<file path="config.mk">
export PLATFORM = ihp-sg13g2
export DESIGN_NAME = cobra_exec_ctrl_flat
export DESIGN_NICKNAME = d
export VERILOG_FILES = /design/src/rtl/cobra_exec_ctrl_if.sv /design/src/rtl/cobra_exec_ctrl.sv /design/src/flat_wrapper.sv
export SDC_FILE = /design/constraint.sdc
export NUM_CORES = 1
export LEC_CHECK = 0
export BUFFER_PORTS_ARGS = -buffer_cell sg13g2_buf_2
export CAP_MARGIN = 20
export CORE_MARGIN = 25
export CORE_UTILIZATION = 43
export CTS_CLUSTER_DIAMETER = 50
export DETAILED_ROUTE_END_ITERATION = 10
export GPL_ROUTABILITY_DRIVEN = 1
export PLACE_DENSITY = 0.83
export SLEW_MARGIN = 20
export SYNTH_ARGS = -nofsm -noshare
export SYNTH_HDL_FRONTEND = slang
export SYNTH_SLANG_ARGS = --single-unit
</file>
<file path="constraint.sdc">
create_clock -name clk_i -period 1.5 [get_ports clk_i]
set_input_delay 0.075 -clock clk_i [delete_from_list [all_inputs] [get_ports clk_i]]
set_output_delay 0.075 -clock clk_i [all_outputs]
set_load 0.03 [all_outputs]
</file>
<file path="src/rtl/cobra_exec_ctrl_if.sv">
// Board-debug / core-side signal bundle for cobra_exec_ctrl.
// The slave modport is the sequencer; the master modport is whatever drives it.
interface cobra_exec_ctrl_if #(
  parameter int CNT_W = 32
);
  logic             run_i;
  logic             halt_i;
  logic             step_i;
  logic             bp_en_i;
  logic [31:0]      bp_addr_i;
  logic [31:0]      pc_i;
  logic [31:0]      instr_i;
  logic             sw_valid_i;
  logic             core_en_o;
  logic             sw_ack_o;
  logic [2:0]       state_o;
  logic             halted_o;
  logic [CNT_W-1:0] retired_o;
  logic             wdt_o;

  modport master (
    output run_i, halt_i, step_i, bp_en_i, bp_addr_i, pc_i, instr_i, sw_valid_i,
    input  core_en_o, sw_ack_o, state_o, halted_o, retired_o, wdt_o
  );

  modport slave (
    input  run_i, halt_i, step_i, bp_en_i, bp_addr_i, pc_i, instr_i, sw_valid_i,
    output core_en_o, sw_ack_o, state_o, halted_o, retired_o, wdt_o
  );
endinterface

</file>
<file path="src/rtl/cobra_exec_ctrl.sv">
// Run/halt/single-step sequencer for CYBERcobra with PC breakpoint and switch-wait stall.
// Optional WAIT_SW watchdog is enabled by defining COBRA_EXEC_CTRL_WDT_EN.
module cobra_exec_ctrl #(
  parameter int CNT_W      = 32,
  parameter int WDT_CYCLES = 1000
) (
  input logic             clk_i,
  input logic             rst_i,
  cobra_exec_ctrl_if.slave bus
);

  typedef enum logic [2:0] {
    IDLE    = 3'd0,
    RUN     = 3'd1,
    STEP    = 3'd2,
    WAIT_SW = 3'd3,
    BREAK   = 3'd4
  } state_e;

  state_e           state_q, state_d;
  logic             step_mode_q, step_mode_d;
  logic             bp_skip_q, bp_skip_d;
  logic [CNT_W-1:0] retired_q, retired_d;
  logic             commit, ack;
  logic             sw_instr, bp_hit;
  logic             unused_instr_bits;

  assign sw_instr = (bus.instr_i[31:30] == 2'b00) && (bus.instr_i[29:28] == 2'b10);
  assign bp_hit   = bus.bp_en_i && (bus.pc_i == bus.bp_addr_i) && !bp_skip_q;
  assign unused_instr_bits = ^bus.instr_i[27:0];

`ifdef COBRA_EXEC_CTRL_WDT_EN
  localparam int WDT_W = $clog2(WDT_CYCLES + 1);
  localparam logic [WDT_W-1:0] WDT_LAST = WDT_W'(WDT_CYCLES - 1);
  logic [WDT_W-1:0] wdt_cnt_q;
  logic             wdt_d, wdt_q;
`endif

  always_comb begin
    state_d     = state_q;
    step_mode_d = step_mode_q;
    bp_skip_d   = bp_skip_q;
    commit      = 1'b0;
    ack         = 1'b0;
`ifdef COBRA_EXEC_CTRL_WDT_EN
    wdt_d       = 1'b0;
`endif
    case (state_q)
      IDLE: begin
        if (bus.run_i)       state_d = RUN;
        else if (bus.step_i) state_d = STEP;
      end
      RUN, STEP: begin
        if (bus.halt_i) begin
          state_d = IDLE;
        end else if (bp_hit) begin
          state_d = BREAK;
        end else if (sw_instr && !bus.sw_valid_i) begin
          state_d     = WAIT_SW;
          step_mode_d = (state_q == STEP);
        end else begin
          commit    = 1'b1;
          ack       = sw_instr;
          bp_skip_d = 1'b0;
          state_d   = (state_q == STEP) ? IDLE : RUN;
        end
      end
      WAIT_SW: begin
        if (bus.halt_i) begin
          state_d = IDLE;
        end else if (bus.sw_valid_i) begin
          commit    = 1'b1;
          ack       = 1'b1;
          bp_skip_d = 1'b0;
          state_d   = step_mode_q ? IDLE : RUN;
        end else begin
`ifdef COBRA_EXEC_CTRL_WDT_EN
          if (wdt_cnt_q == WDT_LAST) begin
            state_d = IDLE;
            wdt_d   = 1'b1;
          end
`endif
        end
      end
      BREAK: begin
        // bp_skip lets the breakpointed instruction retire once on resume
        if (bus.halt_i) begin
          state_d   = IDLE;
          bp_skip_d = 1'b0;
        end else if (bus.run_i) begin
          state_d   = RUN;
          bp_skip_d = 1'b1;
        end else if (bus.step_i) begin
          state_d   = STEP;
          bp_skip_d = 1'b1;
        end
      end
      default: state_d = IDLE;
    endcase
    retired_d = retired_q + {{(CNT_W-1){1'b0}}, commit};
  end

  always_ff @(posedge clk_i) begin
    if (rst_i) begin
      state_q     <= IDLE;
      step_mode_q <= 1'b0;
      bp_skip_q   <= 1'b0;
      retired_q   <= '0;
    end else begin
      state_q     <= state_d;
      step_mode_q <= step_mode_d;
      bp_skip_q   <= bp_skip_d;
      retired_q   <= retired_d;
    end
  end

`ifdef COBRA_EXEC_CTRL_WDT_EN
  // Count stalled cycles only while waiting; any other state re-arms the counter
  always_ff @(posedge clk_i) begin
    if (rst_i) begin
      wdt_cnt_q <= '0;
      wdt_q     <= 1'b0;
    end else begin
      wdt_q <= wdt_d;
      if (state_q != WAIT_SW)      wdt_cnt_q <= '0;
      else if (!bus.sw_valid_i)    wdt_cnt_q <= wdt_cnt_q + 1'b1;
    end
  end
  assign bus.wdt_o = wdt_q;
`else
  assign bus.wdt_o = 1'b0;
`endif

  // The core commits on the same edge, so a reset edge must suppress the commit
  assign bus.core_en_o = commit && !rst_i;
  assign bus.sw_ack_o  = ack && !rst_i;
  assign bus.state_o   = state_q;
  assign bus.halted_o  = (state_q == IDLE) || (state_q == BREAK);
  assign bus.retired_o = retired_q;

endmodule

</file>
<file path="src/flat_wrapper.sv">
// flat-port wrapper written by rule: the top's interface ports become plain ports
module cobra_exec_ctrl_flat 
#(
  parameter int CNT_W      = 32,
  parameter int WDT_CYCLES = 1000
)
  (clk_i, rst_i, bus_run_i, bus_halt_i, bus_step_i, bus_bp_en_i, bus_bp_addr_i, bus_pc_i, bus_instr_i, bus_sw_valid_i, bus_core_en_o, bus_sw_ack_o, bus_state_o, bus_halted_o, bus_retired_o, bus_wdt_o);
  cobra_exec_ctrl_if #(.CNT_W(CNT_W)) bus_i ();
  input logic clk_i;
  input logic rst_i;
  input wire logic [$bits(bus_i.run_i)-1:0] bus_run_i;
  input wire logic [$bits(bus_i.halt_i)-1:0] bus_halt_i;
  input wire logic [$bits(bus_i.step_i)-1:0] bus_step_i;
  input wire logic [$bits(bus_i.bp_en_i)-1:0] bus_bp_en_i;
  input wire logic [$bits(bus_i.bp_addr_i)-1:0] bus_bp_addr_i;
  input wire logic [$bits(bus_i.pc_i)-1:0] bus_pc_i;
  input wire logic [$bits(bus_i.instr_i)-1:0] bus_instr_i;
  input wire logic [$bits(bus_i.sw_valid_i)-1:0] bus_sw_valid_i;
  output wire logic [$bits(bus_i.core_en_o)-1:0] bus_core_en_o;
  output wire logic [$bits(bus_i.sw_ack_o)-1:0] bus_sw_ack_o;
  output wire logic [$bits(bus_i.state_o)-1:0] bus_state_o;
  output wire logic [$bits(bus_i.halted_o)-1:0] bus_halted_o;
  output wire logic [$bits(bus_i.retired_o)-1:0] bus_retired_o;
  output wire logic [$bits(bus_i.wdt_o)-1:0] bus_wdt_o;
  assign bus_i.run_i = bus_run_i;
  assign bus_i.halt_i = bus_halt_i;
  assign bus_i.step_i = bus_step_i;
  assign bus_i.bp_en_i = bus_bp_en_i;
  assign bus_i.bp_addr_i = bus_bp_addr_i;
  assign bus_i.pc_i = bus_pc_i;
  assign bus_i.instr_i = bus_instr_i;
  assign bus_i.sw_valid_i = bus_sw_valid_i;
  assign bus_core_en_o = bus_i.core_en_o;
  assign bus_sw_ack_o = bus_i.sw_ack_o;
  assign bus_state_o = bus_i.state_o;
  assign bus_halted_o = bus_i.halted_o;
  assign bus_retired_o = bus_i.retired_o;
  assign bus_wdt_o = bus_i.wdt_o;
  cobra_exec_ctrl #(.CNT_W(CNT_W), .WDT_CYCLES(WDT_CYCLES)) u_core (.clk_i(clk_i), .rst_i(rst_i), .bus(bus_i));
endmodule
</file>
==> results of run 1 <==
[power by group through the flow]
stage | combinational, µW | clock [µW] | sequential (µW)
5_1_grt | 248 | 563 | 1340
6_report | 227 | 502 | 1340
3_3_place_gp | 208 | 0 | 1360
2_1_floorplan | 104 | 0 | 1370
4_1_cts | 217 | 518 | 1340
3_5_place_dp | 216 | 0 | 1360
[how the worst max path moves through the flow]
| stage | start | end | slack (ns) |
|---|---|---|---|
| 2_1_floorplan | u_core.bus.retired_o[3]$_SDFF_PP0_ | u_core.bus.retired_o[31]$_SDFF_PP0_ | -0.01 |
| 3_3_place_gp | u_core.bus.retired_o[3]$_SDFF_PP0_ | u_core.bus.retired_o[25]$_SDFF_PP0_ | 0.03 |
| 3_5_place_dp | u_core.bus.retired_o[3]$_SDFF_PP0_ | u_core.bus.retired_o[28]$_SDFF_PP0_ | -0.04 |
| 4_1_cts | u_core.bus.retired_o[3]$_SDFF_PP0_ | u_core.bus.retired_o[28]$_SDFF_PP0_ | 0.004 |
| 5_1_grt | bus_bp_addr_i[29] | bus_sw_ack_o | -0.05 |
| 6_report | u_core.bus.retired_o[5]$_SDFF_PP0_ | u_core.bus.retired_o[31]$_SDFF_PP0_ | 0.09 |
[per-stage QoR]
stage | instance area [µm²] | std cells | worst slack, ns | TNS (ns)
floorplan | 4790 | 332 | -0.0138 | -0.0138
global placement | 5930 | 463 | 0.0297 | 0
detailed placement | 5930 | 463 | -0.0437 | -0.216
CTS | 6120 | 481 | 0.00435 | 0
global route | 6290 | 492 | -0.0545 | -0.205
finish | 6290 | 492 | 0.0911 | 0
[worst max-delay path, stage by stage (launching register included)]
cell and delay [ns]:
dfrbpq_2 0.21, and4_1 0.18, nand4_1 0.09, buf_2 0.11, nor4_2 0.15, and4_1 0.22, nand4_1 0.14, xor2_1 0.13
nor2_1 0.07
[cells by family (layout without fill, tap and decap cells)]
| kind of cell | count (synthesis) | in the layout |
|---|---|---|
| xor gates and xnor gates | 44 | 44 |
| buffers and inverters | 21 | 181 |
| and+or+nand+nor | 146 | 146 |
| AOI/OAI and AO/OA | 41 | 41 |
| muxes | 5 | 5 |
| DFF | 37 | 37 |
| other | 2 | 38 |
[layer usage]
| layer | global-route usage, % | vias to the layer above | routed length [µm] |
|---|---|---|---|
| Metal1 | - | 1413 | - |
| Metal2 | 17.8 | 1158 | 6500 |
| Metal3 | 10.0 | 71 | 5010 |
| Metal4 | 0 | 0 | 438 |
| Metal5 | 0 | - | 0 |
[cells in the final DEF (no fill, tap or decap), types with 6 or more instances in the layout]
cell        n
nand2_1    18
xnor2_1    30
nor2b_1    10
xor2_1     14
nor3_1      9
inv_1      15
dfrbpq_2    8
a21oi_1    16
buf_1      38
buf_4      10
nand3_1    15
nand2b_1    6
dfrbpq_1   29
buf_2     117
nand4_1    18
o21ai_1    17
tiehi      37
nor2_1     21
or3_1      12
[sequential cells by signal, indices dropped and copies added (netlist names)]
signal                cells
u_core.bp_skip_q          1
u_core.bus.retired_o     32
u_core.bus.state_o        3
u_core.step_mode_q        1
[what timing repair did]
action | 4_1_cts | 5_1_grt
resized for setup | 0 | 20
setup buffers | 2 | 10
endpoints found under the hold margin | 0 | 1
hold buffers | 0 | 1
cloned | 0 | 0
pin swaps | 2 | 11
endpoints found under the setup margin | 11 | 22
[final cells by class]
cell class,instances,area [µm²]
clock buffer,13,160
clock inverter,3,16.3
fill,524,3720
inverter,12,65.3
multi-input combinational,236,2600
sequential,37,1830
tie,38,276
timing repair buffer,153,1340
==> flow_metrics.tcl, run 1 <==
set metrics [dict create \
    power_leakage_uw 0.267 \
    routed_via_density 5.37 \
    finClkSkew_ns 0.00819 \
    p_comb_share_pct 11.0 \
    dr.pass1.iters 4 \
    synth_top_cell_area_share_pct 40.1 \
    ys_seq_area_share_pct 40.1 \
    synth_mux_area_share_pct 2.01 \
    port_buffers 112 \
    rsz0062_at_grt "yes" \
    die_area_mm2 0.0233 \
    synth-simple-area-share_pct 31.6 \
    place_hpwl_um 9840 \
    p_int_uw 1710 \
    timing.rr.start "u_core.bus.retired_o[5]$_SDFF_PP0_" \
    worstPathMaxFanout 4 \
    coreArea_mm2 0.0100 \
    initial_core_util_pct 45.2 \
    fin_nets 590 \
    max_clock_freq_mhz 710 \
    drtIter0Drc 178 \
    tritoncts "done" \
    die_w_um 153 \
    yosysWarnings 1 \
    required_ns 1.61 \
    reg2reg_depth 8 \
    power.switching_uw 366 \
    clk_pin_slew_ns 0.05 \
    drive_gt1_share_pct 30.9 \
    p_sw_share_pct 17.7 \
    overflow 0 \
    min-delay-start "bus_step_i" \
    synth_area_per_cell_um2 15.3 \
    post_drt_wl_per_cell_um 24.3 \
    finalHoldViolCount 0 \
    synthTopCellsByArea "dfrbpq_1 40%, xnor2_1 9.6%, xor2_1 4.5%" \
    pwr-share-clk_pct 24.2 \
    start_kind "flip-flop" \
    cts_made_buffers 9 \
    grt_first_pass_wirelength_um 17600 \
    synth_cells 296 \
    drc 0 \
    whs_endpoint "u_core.bus.state_o[2]$_SDFFE_PP0P_" \
    max_slew_margin_pct 89.6 \
    worstMarginPinSlew_ns 0.260 \
    die_h_um 153 \
    synth_ff_type "dfrbpq_1" \
    p_seq_share_pct 64.9 \
    synthTopCellsByCount "37 x dfrbpq_1, 30 x xnor2_1, 22 x nor2_1" \
    routed_wl_um 11900 \
    clk_latency_ns 0.23 \
    gp_congestion 0.610 \
    ys_ff_latch 37 \
    yosysMostFrequentCell "dfrbpq_1" \
    slew_viol_final 0 \
    synth_area_mm2 0.00452 \
    grt_max_degree 9 \
    timing.critical_path.to_type "flip-flop" \
    finalSetupViolations 0 \
    vias 2642 \
    worstHoldPathType "input port to flip-flop" \
    period_needed_ns 1.41 \
    io_pins 142 \
    synth_top_cell_by_area "dfrbpq_1" \
    synth_xor_xnor_area_share_pct 14.1 \
    taps 0 \
    cp.arrival_ns 1.52 \
    htree_levels 3 \
    diodes 0 \
    grt_pass1_vias 2628 \
    synth_comb_area_leader "simple AND/OR/NAND/NOR gates" \
    synth-compound-area-share_pct 8.55 \
    cts_num_sinks 37 \
    outcome "finished clean" \
    grtUsageTotal_pct 6.73 \
    whs_ns 0.0790 \
    synth_cell_types 33 \
    cts_buffer_depth 2 \
    path_class "flip-flop to flip-flop" \
    synthToLayoutAreaGrowth_pct 39.1 \
    whs_path_depth 4 \
    final_core_util_pct 62.8 \
    ir_worst_vdd_uv 4090 \
    p_total_uw 2070 \
    detail-route-antenna-nets 0 \
    reg2reg_to "u_core.bus.retired_o[31]$_SDFF_PP0_" \
    row_count 26 \
    drv_fanout 0 \
    power_density_mw_per_mm2 330 \
    cap_viol_max_count 0 \
    finalCritPeriodShare_pct 93.9 \
    root_buffer "buf_4" \
    antenna_found_initial 0 \
    reg2reg_setup_slack_ns 0.09 \
]
(Power assumes the default switching activity.)
==> run 2, diff against run 1 <==
Settings changed: SETUP_SLACK_MARGIN from default to 0.3.
==> flow_metrics.tcl, run 2 (same netlist as run 1, synthesis figures left out) <==
set metrics [dict create \
    outcome "finished clean" \
    p_total_uw 2070 \
    drv_fanout 0 \
    ir_worst_vdd_uv 3390 \
    power_leakage_uw 0.253 \
    layout_commonest_cell "buf_2" \
    worstPathMaxFanout 6 \
    row_count 26 \
    path_class "flip-flop to flip-flop" \
    cp.arrival_ns 1.46 \
    htree_levels 3 \
    routed_wl_um 12200 \
    fin_nets 611 \
    regArea_mm2 0.00184 \
    drtIter0Drc 209 \
    metal2_length_um 7260 \
    port_buffers 112 \
    clk_pin_slew_ns 0.04 \
    max_clock_freq_mhz 733 \
    max_slew_margin_pct 90.3 \
    tritoncts "done" \
    die_area_mm2 0.0233 \
    finalSetupViolations 0 \
    grt_max_degree 9 \
    cts_made_buffers 9 \
    rsz0062_at_grt "yes" \
    diodes 0 \
    die_w_um 153 \
    finClkSkew_ns 0.00740 \
    worstMarginPinSlew_ns 0.244 \
    most-common-layout-cells "119 x buf_2, 52 x buf_1, 37 x tiehi" \
    final_core_util_pct 65.8 \
    grtUsageTotal_pct 6.85 \
    taps 0 \
    place_hpwl_um 9570 \
    fillers 508 \
    routed_via_density 5.29 \
    post_drt_wl_per_cell_um 23.8 \
    reg2reg_depth 9 \
    dr.pass1.iters 4 \
    drive_gt1_share_pct 34.6 \
    grt_pass1_vias 2658 \
    finalHoldViolCount 0 \
    synthToLayoutAreaGrowth_pct 45.6 \
    multi_input_area_mm2 0.00268 \
    whs_path_depth 2 \
    grt_first_pass_wirelength_um 18000 \
    wl_metal3_um 4520 \
    required_ns 1.60 \
    drc 0 \
    antenna_found_initial 0 \
    overflow 0 \
    worstHoldPathType "input port to flip-flop" \
    period_needed_ns 1.37 \
    clk_latency_ns 0.23 \
    vias 2709 \
    root_buffer "buf_4" \
    cts_num_sinks 37 \
    die_h_um 153 \
    coreArea_mm2 0.0100 \
    detail-route-antenna-nets 0 \
    finalCritPeriodShare_pct 91.0 \
    cap_viol_max_count 0 \
    gp_congestion 0.549 \
    timing.critical_path.to_type "flip-flop" \
    wl_metal4_um 422 \
    cts_buffer_depth 2 \
    initial_core_util_pct 45.2 \
    power_density_mw_per_mm2 315 \
    start_kind "flip-flop" \
    io_pins 142 \
    slew_viol_final 0 \
    largest_register_ff_count 32 \
]
==> run 2: cell types whose count changed in the layout (fill, tap and decap cells not counted), moves of 3 or more <==
cell      previous run  this run
a21oi_1             16        13
a21oi_2              5         8
buf_1               38        52
buf_8                0         3
dfrbpq_1            29        23
dfrbpq_2             8        14
nand2_1             18        14
nand2_2              1         5
nor3_1               9         5
nor3_2               2         6
==> run 2: cell type report <==
class / count / area share (%)
Multi-Input combinational cell: 236 / 40.7
Sequential cell: 37 / 27.9
Timing Repair Buffer: 174 / 23.6
Tie cell: 38 / 4.19
Clock buffer: 12 / 2.32
Inverter: 12 / 0.993
Clock inverter: 3 / 0.248
==> run 2: layer usage <==
metal   part of all wire [%]  track usage (%)  vias to the layer above
Metal3                    37             8.95                       75
Metal4                   3.5                0                        0
Metal5                     0                0                        -
Metal1                     -                -                     1460
Metal2                    59             19.7                     1174
==> run 2: path summary, 6_finish.rpt <==
path / startpoint / end / slack [ns]
setup reg to reg: u_core.bus.retired_o[6]$_SDFF_PP0_ / u_core.bus.retired_o[24]$_SDFF_PP0_ / 0.13
hold reg to reg: u_core.bus.retired_o[31]$_SDFF_PP0_ / u_core.bus.retired_o[31]$_SDFF_PP0_ / 0.33
setup / recovery: u_core.bus.retired_o[6]$_SDFF_PP0_ / u_core.bus.retired_o[24]$_SDFF_PP0_ / 0.13
hold / removal: rst_i / u_core.bus.retired_o[0]$_SDFF_PP0_ / 0.008
==> run 2: metrics by stage <==
stage / cells / area, µm² / setup slack, ns / hold slack [ns] / setup TNS (ns)
6_report: 512 / 6580 / 0.135 / 0.00846 / 0
5_1_grt: 512 / 6580 / 0.0307 / 0.00428 / 0
4_1_cts: 493 / 6370 / 0.148 / 0.00245 / 0
2_1_floorplan: 332 / 4820 / -0.0109 / 0.162 / -0.0109
3_3_place_gp: 456 / 5910 / 0.0532 / 0.240 / 0
3_5_place_dp: 456 / 5910 / 0.0235 / 0.242 / 0
==> run 2: where the power goes <==
part	switching [µW]	total (µW)	internal, µW
logic	121	240	119
clock network	239	487	248
registers	4.59	1350	1340
total	364	2070	1710
==> run 2: what timing repair did <==
item / 4_1_cts / 5_1_grt
hold buffers: 1 / 0
gates resized for setup: 27 / 12
endpoints found under the setup margin: 36 / 39
pin swaps: 26 / 19
gates cloned: 0 / 0
setup buffers: 21 / 19
endpoints found under the hold margin: 1 / 0
==> run 2: worst max-delay path: stages, from the launching register on <==
cell and delay, ns:
dfrbpq_2 0.19, and4_1 0.18, nand4_1 0.10, buf_2 0.11
nor3_2 0.10, and2_1 0.11, a22oi_1 0.09, buf_2 0.13
or3_1 0.16, a21oi_2 0.07
==> run 3, diff against run 2 <==
Settings changed: RECOVER_POWER from default to 50.
==> flow_metrics.tcl, run 3 (same netlist as run 1, synthesis figures left out) <==
set metrics [dict create \
    outcome "finished clean" \
    regArea_mm2 0.00184 \
    grt_pass1_vias 2658 \
    power_leakage_uw 0.251 \
    row_count 26 \
    cts_buffer_depth 2 \
    cts_num_sinks 37 \
    overflow 0 \
    dr.pass1.iters 4 \
    post_drt_wl_per_cell_um 23.9 \
    grtUsageTotal_pct 6.85 \
    min-delay-start "rst_i" \
    drc 0 \
    htree_levels 3 \
    timing.critical_path.to_type "flip-flop" \
    most-common-layout-cells "88 x buf_1, 83 x buf_2, 37 x tiehi" \
    drv_fanout 0 \
    cap_viol_max_count 0 \
    root_buffer "buf_4" \
    dpl-instance-area_mm2 0.00591 \
    finalCritPeriodShare_pct 90.9 \
    ir_worst_vdd_uv 3600 \
    grt_max_degree 9 \
    max_slew_margin_pct 90.3 \
    slew_viol_final 0 \
    metal2_length_um 7270 \
    worst_slack_ns 0.136 \
    initial_core_util_pct 45.2 \
    drive_gt1_share_pct 27.5 \
    die_h_um 153 \
    cp.arrival_ns 1.46 \
    path_class "flip-flop to flip-flop" \
    fillers 525 \
    gp_congestion 0.549 \
    taps 0 \
    period_needed_ns 1.36 \
    p_total_uw 2070 \
    finalSetupViolations 0 \
    diodes 0 \
    synthToLayoutAreaGrowth_pct 44.2 \
    start_kind "flip-flop" \
    routed_via_density 5.29 \
    final_cell_area_mm2 0.00652 \
    finClkSkew_ns 0.00812 \
    reg2reg_setup_slack_ns 0.14 \
    worstHoldPathType "input port to flip-flop" \
    rsz0062_at_grt "yes" \
    multi_input_area_mm2 0.00268 \
    detail-route-antenna-nets 0 \
    cts_made_buffers 9 \
    largest_register_ff_count 32 \
    whs_endpoint "u_core.bus.retired_o[0]$_SDFF_PP0_" \
    reg2reg_to "u_core.bus.retired_o[24]$_SDFF_PP0_" \
    grt_first_pass_wirelength_um 18000 \
    fin_nets 611 \
    tns_ns 0 \
    die_area_mm2 0.0233 \
    die_w_um 153 \
    drtIter0Drc 201 \
    antenna_found_initial 0 \
    timing.rr.start "u_core.bus.retired_o[6]$_SDFF_PP0_" \
    layout_commonest_cell "buf_1" \
    port_buffers 112 \
    worstMarginPinSlew_ns 0.243 \
    io_pins 142 \
    whs_path_depth 2 \
    finalNonFillerCells 512 \
    clk_pin_slew_ns 0.04 \
    worstPathMaxFanout 6 \
    routed_wl_um 12200 \
    place_hpwl_um 9570 \
    wl_metal4_um 407 \
    required_ns 1.60 \
    wl_metal3_um 4530 \
    tritoncts "done" \
    vias 2708 \
    dp.cells 456 \
    clk_latency_ns 0.22 \
    coreArea_mm2 0.0100 \
    pre_cts_ws_ns 0.0235 \
    power_density_mw_per_mm2 318 \
    max_clock_freq_mhz 733 \
    finalHoldViolCount 0 \
    reg2reg_depth 9 \
]
[run 3: where the power goes]
group	total, µW	switching, µW	internal [µW]
Clock	486	238	248
Sequential	1350	4.52	1340
Combinational	238	121	117
Total	2070	363	1710
[run 3: repair_timing]
| action | CTS | global route |
|---|---|---|
| pin swaps | 26 | 19 |
| setup buffers | 21 | 19 |
| hold endpoints to repair | 1 | 0 |
| resized for setup | 27 | 12 |
| endpoints found under the setup margin | 36 | 39 |
| hold buffers | 1 | 0 |
[run 3: worst max-delay path by stage]
stage               slack (ns)                                 from                             endpoint  cells past startpoint
CTS                       0.15  u_core.bus.retired_o[14]$_SDFF_PP0_  u_core.bus.retired_o[23]$_SDFF_PP0_                      8
global route              0.03        u_core.bp_skip_q$_SDFFE_PP0P_                         bus_sw_ack_o                      9
detailed placement        0.02   u_core.bus.retired_o[3]$_SDFF_PP0_  u_core.bus.retired_o[23]$_SDFF_PP0_                      8
floorplan                -0.01   u_core.bus.retired_o[3]$_SDFF_PP0_  u_core.bus.retired_o[31]$_SDFF_PP0_                      7
global placement          0.05   u_core.bus.retired_o[3]$_SDFF_PP0_  u_core.bus.retired_o[17]$_SDFF_PP0_                      7
finish                    0.14   u_core.bus.retired_o[6]$_SDFF_PP0_  u_core.bus.retired_o[24]$_SDFF_PP0_                      9
[run 3: worst max-delay path, cell delays in order, from the launching register on]
cell	delay (ns)
dfrbpq_2	0.19
and4_1	0.18
nand4_1	0.10
buf_2	0.11
nor3_2	0.10
and2_1	0.11
a22oi_1	0.09
buf_2	0.13
or3_1	0.16
a21oi_2	0.08
[run 3: layout make-up]
type	instances	share of cell area, %
flip-flops and latches	37	28.2
tie cells	38	4.23
multi-input cells	236	41.2
repair buffers	174	22.8
inverters	12	1.00
clock buffers	12	2.34
clock inverters	3	0.251
[run 3: per-stage QoR]
| step | hold slack (ns) | util [%] |
|---|---|---|
| after floorplan | 0.162 | - |
| after global placement | 0.240 | 59.1 |
| after detailed placement | 0.242 | 59.1 |
| after CTS | 0.00245 | 63.7 |
| after global routing | 0.00428 | 65.1 |
| final | 0.00840 | 65.1 |
[run 3: routing by layer]
metal	up-vias	global-route usage (%)	part of all wire, %
Metal5	-	0	0
Metal3	77	8.95	37
Metal2	1170	19.7	60
Metal4	0	0	3.3
Metal1	1461	-	-
